--- config.mk ---
export PLATFORM = ihp-sg13g2
export DESIGN_NAME = regfile_write_sched_flat
export DESIGN_NICKNAME = d
export VERILOG_FILES = /design/src/rtl/regfile_write_sched_if.sv /design/src/rtl/regfile_write_sched.sv /design/src/flat_wrapper.sv
export SDC_FILE = /design/constraint.sdc
export NUM_CORES = 1
export LEC_CHECK = 0
export ABC_CLOCK_PERIOD_IN_PS = 1500
export BUFFER_PORTS_ARGS = -buffer_cell sg13g2_buf_2
export CAP_MARGIN = 10
export CELL_PAD_IN_SITES_DETAIL_PLACEMENT = 0
export CELL_PAD_IN_SITES_GLOBAL_PLACEMENT = 1
export CORE_ASPECT_RATIO = 1.25
export CORE_UTILIZATION = 33
export CTS_CLUSTER_SIZE = 4
export DETAILED_ROUTE_END_ITERATION = 8
export PLACE_DENSITY_LB_ADDON = 0.15
export SETUP_SLACK_MARGIN = 0.3
export SYNTH_ARGS = -nofsm -noshare
export SYNTH_HDL_FRONTEND = slang
export SYNTH_SLANG_ARGS = --single-unit
--- constraint.sdc ---
create_clock -name clk -period 1.5 [get_ports clk]
set_clock_uncertainty 0.05 [all_clocks]
set_input_delay 0.075 -clock clk [delete_from_list [all_inputs] [get_ports clk]]
set_output_delay 0.075 -clock clk [all_outputs]
set_load 0.02 [all_outputs]
--- src/rtl/regfile_write_sched_if.sv ---
// rtl/regfile_write_sched_if.sv - writeback, reservation, query and register-file port bundle
interface regfile_write_sched_if #(
   parameter int ADDRESS_WIDTH = 5,
   parameter int DATA_WIDTH    = 32
);
   logic                          alu_valid;
   logic                          alu_ready;
   logic [ADDRESS_WIDTH-1:0]      alu_rd;
   logic [DATA_WIDTH-1:0]         alu_data;
   logic                          lsu_valid;
   logic                          lsu_ready;
   logic [ADDRESS_WIDTH-1:0]      lsu_rd;
   logic [DATA_WIDTH-1:0]         lsu_data;
   logic                          rsv_valid;
   logic [ADDRESS_WIDTH-1:0]      rsv_rd;
   logic                          rsv_ready;
   logic [ADDRESS_WIDTH-1:0]      q_rs1;
   logic [ADDRESS_WIDTH-1:0]      q_rs2;
   logic                          busy_rs1;
   logic                          busy_rs2;
   logic                          WE3;
   logic [ADDRESS_WIDTH-1:0]      AD3;
   logic [DATA_WIDTH-1:0]         WD3;
   logic [(2**ADDRESS_WIDTH)-1:0] busy_vec;
   logic                          err_unrsv;

   modport master (
      output alu_valid, alu_rd, alu_data,
      output lsu_valid, lsu_rd, lsu_data,
      output rsv_valid, rsv_rd, q_rs1, q_rs2,
      input  alu_ready, lsu_ready, rsv_ready, busy_rs1, busy_rs2,
      input  WE3, AD3, WD3, busy_vec, err_unrsv
   );

   modport slave (
      input  alu_valid, alu_rd, alu_data,
      input  lsu_valid, lsu_rd, lsu_data,
      input  rsv_valid, rsv_rd, q_rs1, q_rs2,
      output alu_ready, lsu_ready, rsv_ready, busy_rs1, busy_rs2,
      output WE3, AD3, WD3, busy_vec, err_unrsv
   );
endinterface

--- src/rtl/regfile_write_sched.sv ---
// rtl/regfile_write_sched.sv - round-robin write-port arbiter and pending-write scoreboard
module regfile_write_sched #(
   parameter int ADDRESS_WIDTH = 5,
   parameter int DATA_WIDTH    = 32
) (
   input logic                  clk,
   input logic                  rst,
   regfile_write_sched_if.slave bus
);
   localparam int NUM_REGS = 2**ADDRESS_WIDTH;

   typedef enum logic {
      GRANT_ALU = 1'b0,
      GRANT_LSU = 1'b1
   } grant_e;

   grant_e                   last_grant;
   grant_e                   last_grant_nxt;
   logic [NUM_REGS-1:0]      busy;
   logic [NUM_REGS-1:0]      busy_nxt;
   logic                     err;
   logic                     err_nxt;
   logic                     grant_alu;
   logic                     grant_lsu;
   logic                     grant;
   logic                     rsv_ok;
   logic [ADDRESS_WIDTH-1:0] wr_rd;
   logic [DATA_WIDTH-1:0]    wr_data;

   always_ff @(posedge clk) begin
      if (rst) begin
         busy       <= '0;
         err        <= 1'b0;
         last_grant <= GRANT_LSU;
      end else begin
         busy       <= busy_nxt;
         err        <= err_nxt;
         last_grant <= last_grant_nxt;
      end
   end

   always_comb begin
      grant_alu      = 1'b0;
      grant_lsu      = 1'b0;
      rsv_ok         = 1'b0;
      wr_rd          = '0;
      wr_data        = '0;
      busy_nxt       = busy;
      err_nxt        = err;
      last_grant_nxt = last_grant;

      // On contention the requester not named by last_grant wins.
      if (!rst) begin
         if (bus.alu_valid && (!bus.lsu_valid || last_grant == GRANT_LSU))
            grant_alu = 1'b1;
         else if (bus.lsu_valid)
            grant_lsu = 1'b1;
         rsv_ok = !busy[bus.rsv_rd];
      end
      grant = grant_alu | grant_lsu;

      if (grant_alu) begin
         wr_rd          = bus.alu_rd;
         wr_data        = bus.alu_data;
         last_grant_nxt = GRANT_ALU;
      end else if (grant_lsu) begin
         wr_rd          = bus.lsu_rd;
         wr_data        = bus.lsu_data;
         last_grant_nxt = GRANT_LSU;
      end

      if (grant) begin
         if (wr_rd != '0 && !busy[wr_rd])
            err_nxt = 1'b1;
         busy_nxt[wr_rd] = 1'b0;
      end
      if (bus.rsv_valid && rsv_ok)
         busy_nxt[bus.rsv_rd] = 1'b1;
      busy_nxt[0] = 1'b0;
   end

   // Queries read registered state only, so a clearing register still reports busy.
   assign bus.alu_ready = grant_alu;
   assign bus.lsu_ready = grant_lsu;
   assign bus.rsv_ready = rsv_ok;
   assign bus.WE3       = grant && (wr_rd != '0);
   assign bus.AD3       = wr_rd;
   assign bus.WD3       = wr_data;
   assign bus.busy_vec  = busy;
   assign bus.busy_rs1  = busy[bus.q_rs1];
   assign bus.busy_rs2  = busy[bus.q_rs2];
   assign bus.err_unrsv = err;
endmodule

--- src/flat_wrapper.sv ---
// flat-port wrapper written by rule: the top's interface ports become plain ports
module regfile_write_sched_flat 
#(
   parameter int ADDRESS_WIDTH = 5,
   parameter int DATA_WIDTH    = 32
)
  (clk, rst, bus_alu_valid, bus_alu_rd, bus_alu_data, bus_lsu_valid, bus_lsu_rd, bus_lsu_data, bus_rsv_valid, bus_rsv_rd, bus_q_rs1, bus_q_rs2, bus_alu_ready, bus_lsu_ready, bus_rsv_ready, bus_busy_rs1, bus_busy_rs2, bus_WE3, bus_AD3, bus_WD3, bus_busy_vec, bus_err_unrsv);
  regfile_write_sched_if #(.ADDRESS_WIDTH(ADDRESS_WIDTH), .DATA_WIDTH(DATA_WIDTH)) bus_i ();
  input logic clk;
  input logic rst;
  input wire logic [$bits(bus_i.alu_valid)-1:0] bus_alu_valid;
  input wire logic [$bits(bus_i.alu_rd)-1:0] bus_alu_rd;
  input wire logic [$bits(bus_i.alu_data)-1:0] bus_alu_data;
  input wire logic [$bits(bus_i.lsu_valid)-1:0] bus_lsu_valid;
  input wire logic [$bits(bus_i.lsu_rd)-1:0] bus_lsu_rd;
  input wire logic [$bits(bus_i.lsu_data)-1:0] bus_lsu_data;
  input wire logic [$bits(bus_i.rsv_valid)-1:0] bus_rsv_valid;
  input wire logic [$bits(bus_i.rsv_rd)-1:0] bus_rsv_rd;
  input wire logic [$bits(bus_i.q_rs1)-1:0] bus_q_rs1;
  input wire logic [$bits(bus_i.q_rs2)-1:0] bus_q_rs2;
  output wire logic [$bits(bus_i.alu_ready)-1:0] bus_alu_ready;
  output wire logic [$bits(bus_i.lsu_ready)-1:0] bus_lsu_ready;
  output wire logic [$bits(bus_i.rsv_ready)-1:0] bus_rsv_ready;
  output wire logic [$bits(bus_i.busy_rs1)-1:0] bus_busy_rs1;
  output wire logic [$bits(bus_i.busy_rs2)-1:0] bus_busy_rs2;
  output wire logic [$bits(bus_i.WE3)-1:0] bus_WE3;
  output wire logic [$bits(bus_i.AD3)-1:0] bus_AD3;
  output wire logic [$bits(bus_i.WD3)-1:0] bus_WD3;
  output wire logic [$bits(bus_i.busy_vec)-1:0] bus_busy_vec;
  output wire logic [$bits(bus_i.err_unrsv)-1:0] bus_err_unrsv;
  assign bus_i.alu_valid = bus_alu_valid;
  assign bus_i.alu_rd = bus_alu_rd;
  assign bus_i.alu_data = bus_alu_data;
  assign bus_i.lsu_valid = bus_lsu_valid;
  assign bus_i.lsu_rd = bus_lsu_rd;
  assign bus_i.lsu_data = bus_lsu_data;
  assign bus_i.rsv_valid = bus_rsv_valid;
  assign bus_i.rsv_rd = bus_rsv_rd;
  assign bus_i.q_rs1 = bus_q_rs1;
  assign bus_i.q_rs2 = bus_q_rs2;
  assign bus_alu_ready = bus_i.alu_ready;
  assign bus_lsu_ready = bus_i.lsu_ready;
  assign bus_rsv_ready = bus_i.rsv_ready;
  assign bus_busy_rs1 = bus_i.busy_rs1;
  assign bus_busy_rs2 = bus_i.busy_rs2;
  assign bus_WE3 = bus_i.WE3;
  assign bus_AD3 = bus_i.AD3;
  assign bus_WD3 = bus_i.WD3;
  assign bus_busy_vec = bus_i.busy_vec;
  assign bus_err_unrsv = bus_i.err_unrsv;
  regfile_write_sched #(.ADDRESS_WIDTH(ADDRESS_WIDTH), .DATA_WIDTH(DATA_WIDTH)) u_core (.clk(clk), .rst(rst), .bus(bus_i));
endmodule
## Yosys cells after proc, flatten, opt, wreduce, memory -nomap -nowiden

Cells that the tools add are included.

- $lt $le $gt $ge: 6
- Reductions and logical operators: 13
- Shift operators: 0
- $mul: 0
- Muxes and demuxes: 26
- Equality and inequality tests: 0
- Divide/modulo/power cells: 0
- Bitwise operators: 4
- Add/sub/neg operators: 0

Operator list:

| operator | count |
|---|---|
| 32-bit 2-to-1 mux | 4 |
| 32-bit bitwise AND | 1 |
| 32-bit NOT | 1 |
| 32-bit OR | 1 |
| 5-bit by 6-bit less-than comparator with 1-bit output, second input constant | 4 |
| 1-bit binary-select mux with 5-bit select | 4 |
| 1-bit 2-to-1 mux | 14 |
| 1-bit demux with 5-bit select | 2 |
| 5-bit by 1-bit greater-or-equal comparator with 1-bit output, second input constant | 2 |
| 5-bit 2-to-1 mux | 2 |
| 1-bit logical AND | 6 |
| 5-bit nonzero test | 1 |
| 1-bit zero test | 3 |
| 2-bit AND reduction | 1 |
| 2-bit nonzero test | 1 |
| 1-bit logical OR | 1 |
| 1-bit OR | 1 |

- Memories kept: 0
- ROM bits: 0
- Input bits: 94
- Output and inout bits: 76
- RAM bits: 0
- Bits in latches: 0
- Bits in registers: 34
- Word-level logic and storage cells: 53

## Logic depth before layout (Yosys ltp)

Gate-level depths: netlist of run 1.

- Word-level depth: 16
- Mapped depth: 11
- Mapped depth without buffers: 9

## Worst setup path before layout of run 1

No wires, ideal clock.

- Path type: register to register
- From: register u_core.last_grant
- To: register u_core.err, in the netlist u_core.bus.err_unrsv
- Clock period less this slack: 1.456 ns
- Stages on the path, launching flop included: 11
- Data arrival time: 1.281 ns
- Data required time: 1.326 ns
- Slack: 0.044 ns
- Setup time: 0.124 ns
- Path buffers: 3
- Cells stage by stage: dfrbpq_1 nand2_2 and2_1 buf_8 a22oi_1 buf_4 buf_16 mux4_1 nor2b_1 or4_1 a21oi_2

- Word-level cells in the longest chain between the ends: 11
- Elaborated cells on any way between the ends: 15
- Those cells by class: mux (8); bitwise (1); reduce/logical (6)

Ends and longest elaborated chain:

| element | RTL line | RTL |
|---|---|---|
| start: declaration | regfile_write_sched.sv:17 | `grant_e last_grant;` |
| start signal: assignment | regfile_write_sched.sv:38 | `last_grant <= last_grant_nxt;` |
| 1-bit logical OR * | regfile_write_sched.sv:54 | `if (bus.alu_valid && (!bus.lsu_valid \|\| last_grant == GRANT_LSU))` |
| 1-bit logical AND * | regfile_write_sched.sv:54 |  |
| 1-bit 2-to-1 mux | regfile_write_sched.sv:54 |  |
| 1-bit 2-to-1 mux | regfile_write_sched.sv:53 | `if (!rst) begin` |
| 5-bit 2-to-1 mux | regfile_write_sched.sv:66 | `end else if (grant_lsu) begin` |
| 5-bit 2-to-1 mux | regfile_write_sched.sv:62 | `if (grant_alu) begin` |
| 1-bit binary-select mux with 5-bit select | regfile_write_sched.sv:73 | `if (wr_rd != '0 && !busy[wr_rd])` |
| 1-bit 2-to-1 mux (implied by the code) | regfile_write_sched.sv:73 |  |
| 1-bit zero test | regfile_write_sched.sv:73 |  |
| 1-bit logical AND | regfile_write_sched.sv:73 |  |
| 2-bit AND reduction (no line) * | n/a |  |
| end signal: assignment | regfile_write_sched.sv:37 | `err <= err_nxt;` |
| end: declaration | regfile_write_sched.sv:21 | `logic err;` |

Every way passes the cells marked *; elsewhere a longest branch is shown, timed or not. The select of a mux whose other input is x is not followed.
A chain may end at the register's enable or synchronous reset.

## Worst setup path after layout of run 1

Same ends and word-level chain as after synthesis.

==> reports/metrics.yaml, run 1 <==
status: "complete, no violations"
tightest_slew_ps: 262
cts_buffers: 9
drt-wirelength-per-cell_um: 32.8
leakage_nw: 543
cap_viol_max_count: 0
required_ps: 1510
die_h_um: 182
dr.pass1.iters: 5
slew_violations: 0
irDropWorstVdd_uv: 8720
crit_path_end_kind: "flip-flop"
core_area_um2: 16800
worstSetupPathType: "reg2reg"
syn2layout_area_growth_pct: 70.2
diodes: 0
cellPowerDensity_nw_per_um2: 289
yosysSeqAreaShare_pct: 28.5
crit_path_start_kind: "flip-flop"
yosys_warnings: 1
tritoncts: "done"
syn-instance-count: 364
drc: 0
period_minus_slack_ps: 1490
clk_latency_ps: 180
clk_path_buf_depth: 2
dieArea_um2: 27600
timing.fmax_mhz: 673
dpl.hpwl_um: 16000
synthFlopType: "dfrbpq_1"
finalPower_w: 0.00279
r2r-start: "u_core.last_grant"
grt_usage_pct: 9.67
gp_congestion: 0.615
yosysUniqueCellTypes: 32
post-route-period-util_pct: 99.1
vias: 3858
synth.top_cells.by_area: "dfrbpq_1 (29%), mux4_1 (22%), a22oi_1 (6.9%)"
nWellTaps: 0
grt_max_degree: 9
synth.most_common_cell: "o21ai_1"
start_util_pct: 33.9
cts_htree_levels: 3
critPathArrivalTime_ps: 1490
ant_nets: 0
ctsRootBufferMaster: "buf_8"
rsz0062_at_grt: "true"
whs_ps: 73.0
final_hold_viol_count: 0
crit_path_start: "u_core.last_grant"
fanout_violations: 0
pin_count: 170
slew_headroom_pct: 89.6
clk_pin_slew_ps: 30
drt_iter0_markers: 242
via_per_inst: 6.00
synth.cells.most_frequent: "o21ai_1 (38), a22oi_1 (36), inv_1 (36)"
netlist_area_um2: 5670
grt_first_pass_wirelength_um: 29400
io_buffers: 168
synth_area_leader_cell: "dfrbpq_1"
ctsHoldBuffers: 0
hp-start: "bus_lsu_valid"
cts.sinks: 33
wirelength_um: 21100
grt_pass1_vias: 3787
rows: 38
final_layout_size_suffix_gt1_share_pct: 46.8
worst-path-max-fanout: 6
hp-class: "in2reg"
finalNetCount: 732
final_util_pct: 57.6
synth_top_area_share_pct: 28.5
overflow: 0
grt_antenna_before_repair: 0
ys_seq_elements: 33
setup_violations: 0
avgSynthCellArea_um2: 15.6
die_x_um: 152
==> layout by cell type, fill, tap and decap left out, types with 2 or more instances in the layout <==
master,n
a22oi_1,36
and3_1,3
mux2_1,7
o21ai_1,38
nand2b_1,24
buf_16,9
nor2b_1,23
a21oi_2,16
nor3_2,3
inv_4,2
dfrbpq_1,14
nand2_1,14
or2_1,2
and2_2,3
a21o_1,14
buf_4,7
nand3_1,5
buf_1,37
nor2_2,5
inv_1,39
nor2_1,11
nand2_2,5
dfrbpq_2,19
tiehi,33
buf_2,146
a21oi_1,5
nor2b_2,3
mux4_1,33
buf_8,76
inv_2,4
==> final timing paths <==
path              cells after the start                    to  slack (ps)
setup / recovery                      9  u_core.bus.err_unrsv          10
hold / removal                        3     u_core.last_grant          70
setup reg to reg                      9  u_core.bus.err_unrsv          10
hold reg to reg                       2  u_core.bus.err_unrsv         250
==> worst max-delay path, cell delays in order, from the launching register on <==
cell and delay (ps):
dfrbpq_2 190, nand2_2 50, and2_2 100, a22oi_1 140, buf_8 130, mux4_1 230
a22oi_1 110, nand3_1 110, or4_1 180, a21oi_2 70
==> flip-flops by register name, indices dropped and copies added (netlist names) <==
name                  flops
u_core.bus.err_unrsv      1
u_core.last_grant         1
u_core.bus.busy_vec      31
==> through the flow <==
stage	area [um2]	setup WS [ps]	cells	setup TNS [ps]
after floorplan	5940	70.7	396	0
after global placement	7560	-7.59	584	-7.59
after detailed placement	7560	-37.8	584	-96.5
after CTS	8820	53.4	638	0
after global routing	9650	-39.4	643	-77.8
final	9650	14.1	643	0
==> cell families (layout without fill, tap and decap cells) <==
logic type             after synthesis  after routing  share of synthesized area [%]
flip-flops                          33             33                           28.5
AO/OA/AOI/OAI                      109            109                           19.8
buffers and inverters               74            321                           10.3
multiplexers                        40             40                           24.4
AND/OR/NAND/NOR                    106            106                           16.7
other                                2             34                          0.256
==> routing by layer <==
metal   global-route usage (%)  wire length, um  up-vias
Metal1                       -                -     1877
Metal2                    24.2            11100     1854
Metal3                    15.1             9220      127
Metal4                   0.608              807        0
Metal5                       0                0        -
==> power breakdown <==
part / switching, W / internal, W
Combinational: 0.000343 / 0.000493
Sequential: 0.00000990 / 0.00121
Clock: 0.000282 / 0.000454
==> repair_timing <==
action,CTS,global route
pin swaps,21,31
setup endpoints to repair,71,75
gates cloned,0,0
setup buffers,38,5
endpoints found under the hold margin,0,0
resized for setup,114,74
==> final cells by class <==
type                    count  area [um2]
inverters                  39         243
tie cells                  34         247
flip-flops and latches     33        1650
fillers                   911        7100
clock inverters             7        38.1
repair buffers            266        3680
clock buffers               9         212
multi-input cells         255        3580
Note: power is estimated with default switching activity, not from simulation.
==> run 2: changes to the inputs <==
- CORE_UTILIZATION: 33 -> 34
- CTS_BUF_LIST: default -> sg13g2_buf_4
==> reports/metrics.yaml, run 2 (same netlist as run 1, synthesis figures left out) <==
via_per_inst: 5.85  # was 6.00
period_minus_slack_ps: 1480  # was 1490 ps
final.setup.tns_ps: 0  # unchanged
rr_worst_depth: 11  # was 9
diodes: 0  # unchanged
grt_pass1_vias: 3768  # was 3787
timing.fmax_mhz: 676  # was 673 MHz
io_buffers: 168  # unchanged
setup_violations: 0  # unchanged
largest_register_ffs: 31  # unchanged
pin_count: 170  # unchanged
worst_path_max_delay_cell: "dfrbpq_2"  # was mux4_1
wl_metal3_um: 9060  # was 9220 um
path_cells: "nor2b_2 > nor3_2 > buf_2 > a22oi_1 > buf_2 > buf_2 > nand3_1 > nand2b_1 > o21ai_1 > or4_1 > a21oi_2"  # was nand2_2 > and2_2 > a22oi_1 > buf_8 > mux4_1 > a22oi_1 > nand3_1 > or4_1 > a21oi_2
drc: 0  # unchanged
rsz0062_at_grt: "true"  # unchanged
cap_viol_max_count: 0  # unchanged
layout_common_cells: "buf_2 (147), buf_8 (62), buf_1 (53), inv_1 (41), o21ai_1 (38)"  # was buf_2 (146), buf_8 (76), inv_1 (39), o21ai_1 (38), buf_1 (37)
clk_path_buf_depth: 2  # unchanged
crit_path_start: "u_core.last_grant"  # unchanged
r2r_end: "u_core.bus.err_unrsv"  # unchanged
worst-path-max-fanout: 4  # was 6
vias: 3817  # was 3858
slowest_delay_ps: 210  # was 230 ps
tightest_slew_ps: 280  # was 262 ps
r2r-start: "u_core.last_grant"  # unchanged
slew_headroom_pct: 88.8  # was 89.6%
overflow: 0  # unchanged
die_x_um: 151  # was 152 um
ant_nets: 0  # unchanged
grt_usage_pct: 9.52  # was 9.67%
worstSetupPathType: "reg2reg"  # unchanged
tritoncts: "done"  # unchanged
nWellTaps: 0  # unchanged
ctsRootBufferMaster: "buf_4"  # was buf_8
cellPowerDensity_nw_per_um2: 263  # was 289 nW/um2
final_common_cell: "buf_2"  # unchanged
die_h_um: 179  # was 182 um
ctsHoldBuffers: 0  # unchanged
hp-class: "in2reg"  # unchanged
crit_path_end_kind: "flip-flop"  # unchanged
crit_path_start_kind: "flip-flop"  # unchanged
final_hold_viol_count: 0  # unchanged
finalNetCount: 741  # was 732
grt_first_pass_wirelength_um: 28100  # was 29400 um
wirelength_um: 20700  # was 21100 um
final_layout_size_suffix_gt1_share_pct: 45.1  # was 46.8%
slew_violations: 0  # unchanged
core_area_um2: 16100  # was 16800 um2
start_util_pct: 35.2  # was 33.9%
fill_cells: 863  # was 911
drt-wirelength-per-cell_um: 31.8  # was 32.8 um
irDropWorstVdd_uv: 4620  # was 8720 uV
top_layer: "Metal5"  # was Metal4
metal4_length_um: 772  # was 807 um
cts_htree_levels: 3  # unchanged
cts_buffers: 9  # unchanged
drt_iter0_markers: 265  # was 242
critPathArrivalTime_ps: 1540  # was 1490 ps
fanout_violations: 0  # unchanged
grt_antenna_before_repair: 0  # unchanged
dpl.hpwl_um: 15700  # was 16000 um
gp_congestion: 0.493  # was 0.615
leakage_nw: 505  # was 543 nW
clk_pin_slew_ps: 50  # was 30 ps
reg2reg_slack_ps: 20  # was 10 ps
crit_top_cell: "buf_2"  # was a22oi_1
syn2layout_area_growth_pct: 68.4  # was 70.2%
drt-metal2-wl_um: 10900  # was 11100 um
clk_latency_ps: 230  # was 180 ps
post-route-period-util_pct: 98.5  # was 99.1%
whs_ps: 21.5  # was 73.0 ps
crit_path_end: "u_core.bus.err_unrsv"  # unchanged
rows: 37  # was 38
required_ps: 1560  # was 1510 ps
grt_max_degree: 9  # unchanged
cts.sinks: 33  # unchanged
status: "complete, no violations"  # unchanged
dr.pass1.iters: 4  # was 5
dieArea_um2: 27000  # was 27600 um2
## run 2: per-stage QoR
step / instance area (um2) / power, W / setup slack [ps] / util (%) / cells
finish: 9550 / 0.00252 / 21.8 / 59.3 / 652
global route: 9550 / 0.00261 / -84.8 / 59.3 / 652
CTS: 8520 / 0.00236 / 28.0 / 52.9 / 634
detailed placement: 7530 / 0.00180 / 10.1 / 46.8 / 582
global placement: 7530 / 0.00180 / 15.2 / 46.8 / 582
floorplan: 5940 / 0.00159 / 70.7 / - / 396
## run 2: critical path: cells and delay by family (launching register included)
kind,cells,cell delay [ps]
AOI/OAI and AO/OA,3,220
buffers and inverters,3,350
DFF,1,210
and+or+nand+nor,5,520
## run 2: cell type report
class,count,area [um2],area share (%)
flip-flops and latches,33,1660,17.4
clock inverters,7,38.1,0.399
tie cells,34,247,2.58
repair buffers,275,3650,38.2
clock buffers,9,131,1.37
multi-input cells,255,3560,37.3
inverters,39,263,2.76
## run 2: where the power goes
part | internal (W) | switching [W]
sequential | 0.00121 | 0.0000100
combinational | 0.000481 | 0.000336
clock | 0.000234 | 0.000246
## run 2: per-layer routing
| metal | vias up | global-route usage (%) |
|---|---|---|
| Metal3 | 127 | 14.8 |
| Metal5 | - | 0 |
| Metal4 | 6 | 0 |
| Metal1 | 1899 | - |
| Metal2 | 1785 | 24.2 |
## run 2: how the worst min path moves through the flow
| stage | start | to | slack [ps] | cells past startpoint |
|---|---|---|---|---|
| final | bus_lsu_valid | u_core.last_grant | 20 | 3 |
| after global routing | bus_lsu_valid | u_core.last_grant | 20 | 3 |
| after CTS | bus_lsu_valid | u_core.last_grant | 8 | 3 |
| after detailed placement | bus_lsu_valid | u_core.last_grant | 260 | 3 |
| after global placement | u_core.bus.err_unrsv | u_core.bus.err_unrsv | 240 | 2 |
| after floorplan | bus_lsu_valid | u_core.last_grant | 160 | 2 |
## run 2: repair_timing
| action | 4_1_cts | 5_1_grt |
|---|---|---|
| endpoints found under the setup margin | 74 | 75 |
| setup buffers | 36 | 18 |
| resized for setup | 108 | 75 |
| pin swaps | 14 | 37 |
==> run 3: changes to the inputs <==
- CORE_MARGIN: default -> 20
- PLACE_DENSITY: default -> 0.84
- PLACE_DENSITY_LB_ADDON: 0.15 -> default
==> reports/metrics.yaml, run 3 (same netlist as run 1, synthesis figures left out) <==
status: "complete, but fails checks"  # was complete, no violations
failed_checks: "negative setup slack"
final_common_cell: "buf_2"  # unchanged
cts.sinks: 33  # unchanged
pin_count: 170  # unchanged
overflow: 0  # unchanged
worstSetupPathType: "reg2reg"  # unchanged
p_int_w: 0.00192  # about the same
rr_worst_depth: 11  # unchanged
drt-wirelength-per-cell_um: 34.3  # was 31.8 um
slew_headroom_pct: 89.6  # was 88.8%
syn2layout_area_growth_pct: 68.2  # was 68.4%
clk_latency_ps: 230  # about the same
tightest_slew_ps: 262  # was 280 ps
tritoncts: "done"  # unchanged
pre_cts_slack_ps: 13.2  # was 10.1 ps
final_hold_viol_count: 0  # unchanged
post-route-period-util_pct: 101  # was 98.5%
dr.pass1.iters: 5  # was 4
rsz0062_at_grt: "true"  # unchanged
worst-path-max-fanout: 7  # was 4
critPathArrivalTime_ps: 1580  # was 1540 ps
via_per_inst: 6.30  # was 5.85
fill_cells: 812  # was 863
die_h_um: 184  # was 179 um
ctsRootBufferMaster: "buf_4"  # unchanged
crit_path_start_kind: "flip-flop"  # unchanged
r2r_end: "u_core.bus.err_unrsv"  # unchanged
grt_antenna_before_repair: 0  # unchanged
dpl.hpwl_um: 16200  # was 15700 um
grt_first_pass_wirelength_um: 29300  # was 28100 um
ctsHoldBuffers: 0  # unchanged
seqPwrFrac_pct: 48.3  # was 48.4%
reg2reg_slack_ps: -20  # was 20 ps
grt_pass1_vias: 3882  # was 3768
hp-class: "in2reg"  # unchanged
metal4_length_um: 1790  # was 772 um
layout_common_cells: "buf_2 (149), buf_8 (61), buf_1 (59), inv_1 (38), o21ai_1 (38)"  # was buf_2 (147), buf_8 (62), buf_1 (53), inv_1 (41), o21ai_1 (38)
largest_register_ffs: 31  # unchanged
period_minus_slack_ps: 1520  # was 1480 ps
rows: 37  # unchanged
regArea_um2: 1660  # about the same
nWellTaps: 0  # unchanged
cts_buffers: 9  # unchanged
gp_congestion: 0.600  # was 0.493
clockPowerShare_pct: 18.7  # was 19.1%
drc: 0  # unchanged
timing.fmax_mhz: 658  # was 676 MHz
irDropWorstVdd_uv: 2550  # was 4620 uV
fanout_violations: 0  # unchanged
start_util_pct: 35.2  # unchanged
grt_usage_pct: 9.36  # was 9.52%
worst_slack_ps: -19.9  # was 21.8 ps
cap_viol_max_count: 0  # unchanged
final_util_pct: 59.2  # was 59.3%
setup_violations: 1  # was 0
io_buffers: 168  # unchanged
slew_violations: 0  # unchanged
p_sw_share_pct: 23.8  # was 23.5%
final_layout_size_suffix_gt1_share_pct: 46.2  # was 45.1%
hold_end: "u_core.last_grant"  # unchanged
core_area_um2: 16100  # unchanged
vias: 4159  # was 3817
cts_htree_levels: 3  # unchanged
crit_path_end_kind: "flip-flop"  # unchanged
clk_pin_slew_ps: 40  # was 50 ps
dieArea_um2: 28700  # was 27000 um2
finalNetCount: 749  # was 741
cellPowerDensity_nw_per_um2: 265  # was 263 nW/um2
clk_path_buf_depth: 2  # unchanged
min_path_cells: 3  # unchanged
p_switching_w: 0.000602  # was 0.000592 W
ant_nets: 0  # unchanged
drt-metal2-wl_um: 11600  # was 10900 um
wl_metal3_um: 9230  # was 9060 um
p_comb_share_pct: 33.0  # was 32.5%
top_layer: "Metal5"  # unchanged
drt_iter0_markers: 403  # was 265
required_ps: 1560  # about the same
multiInputGateArea_um2: 3570  # was 3560 um2
hp-start: "bus_lsu_valid"  # unchanged
wirelength_um: 22600  # was 20700 um
grt_max_degree: 9  # unchanged
leakage_nw: 514  # was 505 nW
r2r-start: "u_core.last_grant"  # unchanged
diodes: 0  # unchanged
die_x_um: 156  # was 151 um
## run 3: cell types whose count changed in the layout (fill, tap and decap cells not counted), sizes merged
| cell | delta |
|---|---|
| buf | +8 |
## run 3: timing repair
action,in CTS,in global routing
pin swaps,26,23
endpoints found under the setup margin,71,75
endpoints found under the hold margin,0,0
gates resized for setup,117,65
setup buffers,39,25
## run 3: cell type report
class | count | share of cell area [%]
clock buffers | 9 | 1.37
clock inverters | 7 | 0.399
repair buffers | 283 | 38.1
inverters | 39 | 2.61
multi-input cells | 255 | 37.5
flip-flops and latches | 33 | 17.4
tie cells | 34 | 2.59
## run 3: critical path: stages, from the launching register on
cell,delay [ps]
dfrbpq_2,200
nand2_2,50
and2_2,100
a22oi_1,140
buf_8,140
buf_16,80
buf_1,80
mux2_1,180
nand2_2,50
a21oi_2,60
or4_1,210
a21oi_2,60
## run 3: power by group through the flow
| stage | Clock (W) | Sequential, W | Combinational [W] |
|---|---|---|---|
| final | 0.000472 | 0.00122 | 0.000833 |
| after global routing | 0.000513 | 0.00122 | 0.000871 |
| after detailed placement | 0 | 0.00123 | 0.000569 |
| after CTS | 0.000477 | 0.00122 | 0.000679 |
| after global placement | 0 | 0.00123 | 0.000562 |
| after floorplan | 0 | 0.00123 | 0.000353 |
## run 3: worst max-delay path by stage
stage,startpoint,end,slack (ps),cells after the start
floorplan,u_core.last_grant,u_core.bus.err_unrsv,70,10
global placement,bus_lsu_valid,u_core.bus.err_unrsv,40,10
detailed placement,bus_lsu_valid,u_core.bus.err_unrsv,10,10
CTS,u_core.last_grant,u_core.bus.err_unrsv,30,10
global route,u_core.last_grant,u_core.bus.err_unrsv,-100,11
finish,u_core.last_grant,u_core.bus.err_unrsv,-20,11
## run 3: per-stage QoR
stage / std cells / area [um2] / power (W) / hold slack [ps] / TNS (ps)
final: 660 / 9540 / 0.00252 / 28.1 / -19.9
after global routing: 660 / 9540 / 0.00260 / 19.9 / -531
after CTS: 635 / 8700 / 0.00237 / 10.9 / 0
after detailed placement: 580 / 7520 / 0.00180 / 250 / 0
after global placement: 580 / 7520 / 0.00179 / 246 / 0
after floorplan: 396 / 5940 / 0.00159 / 161 / 0
## run 3: layer usage
metal / vias to the layer above / GRT usage, %
Metal3: 262 / 13.5
Metal5: - / 0
Metal4: 5 / 0.322
Metal1: 1914 / -
Metal2: 1978 / 25.0
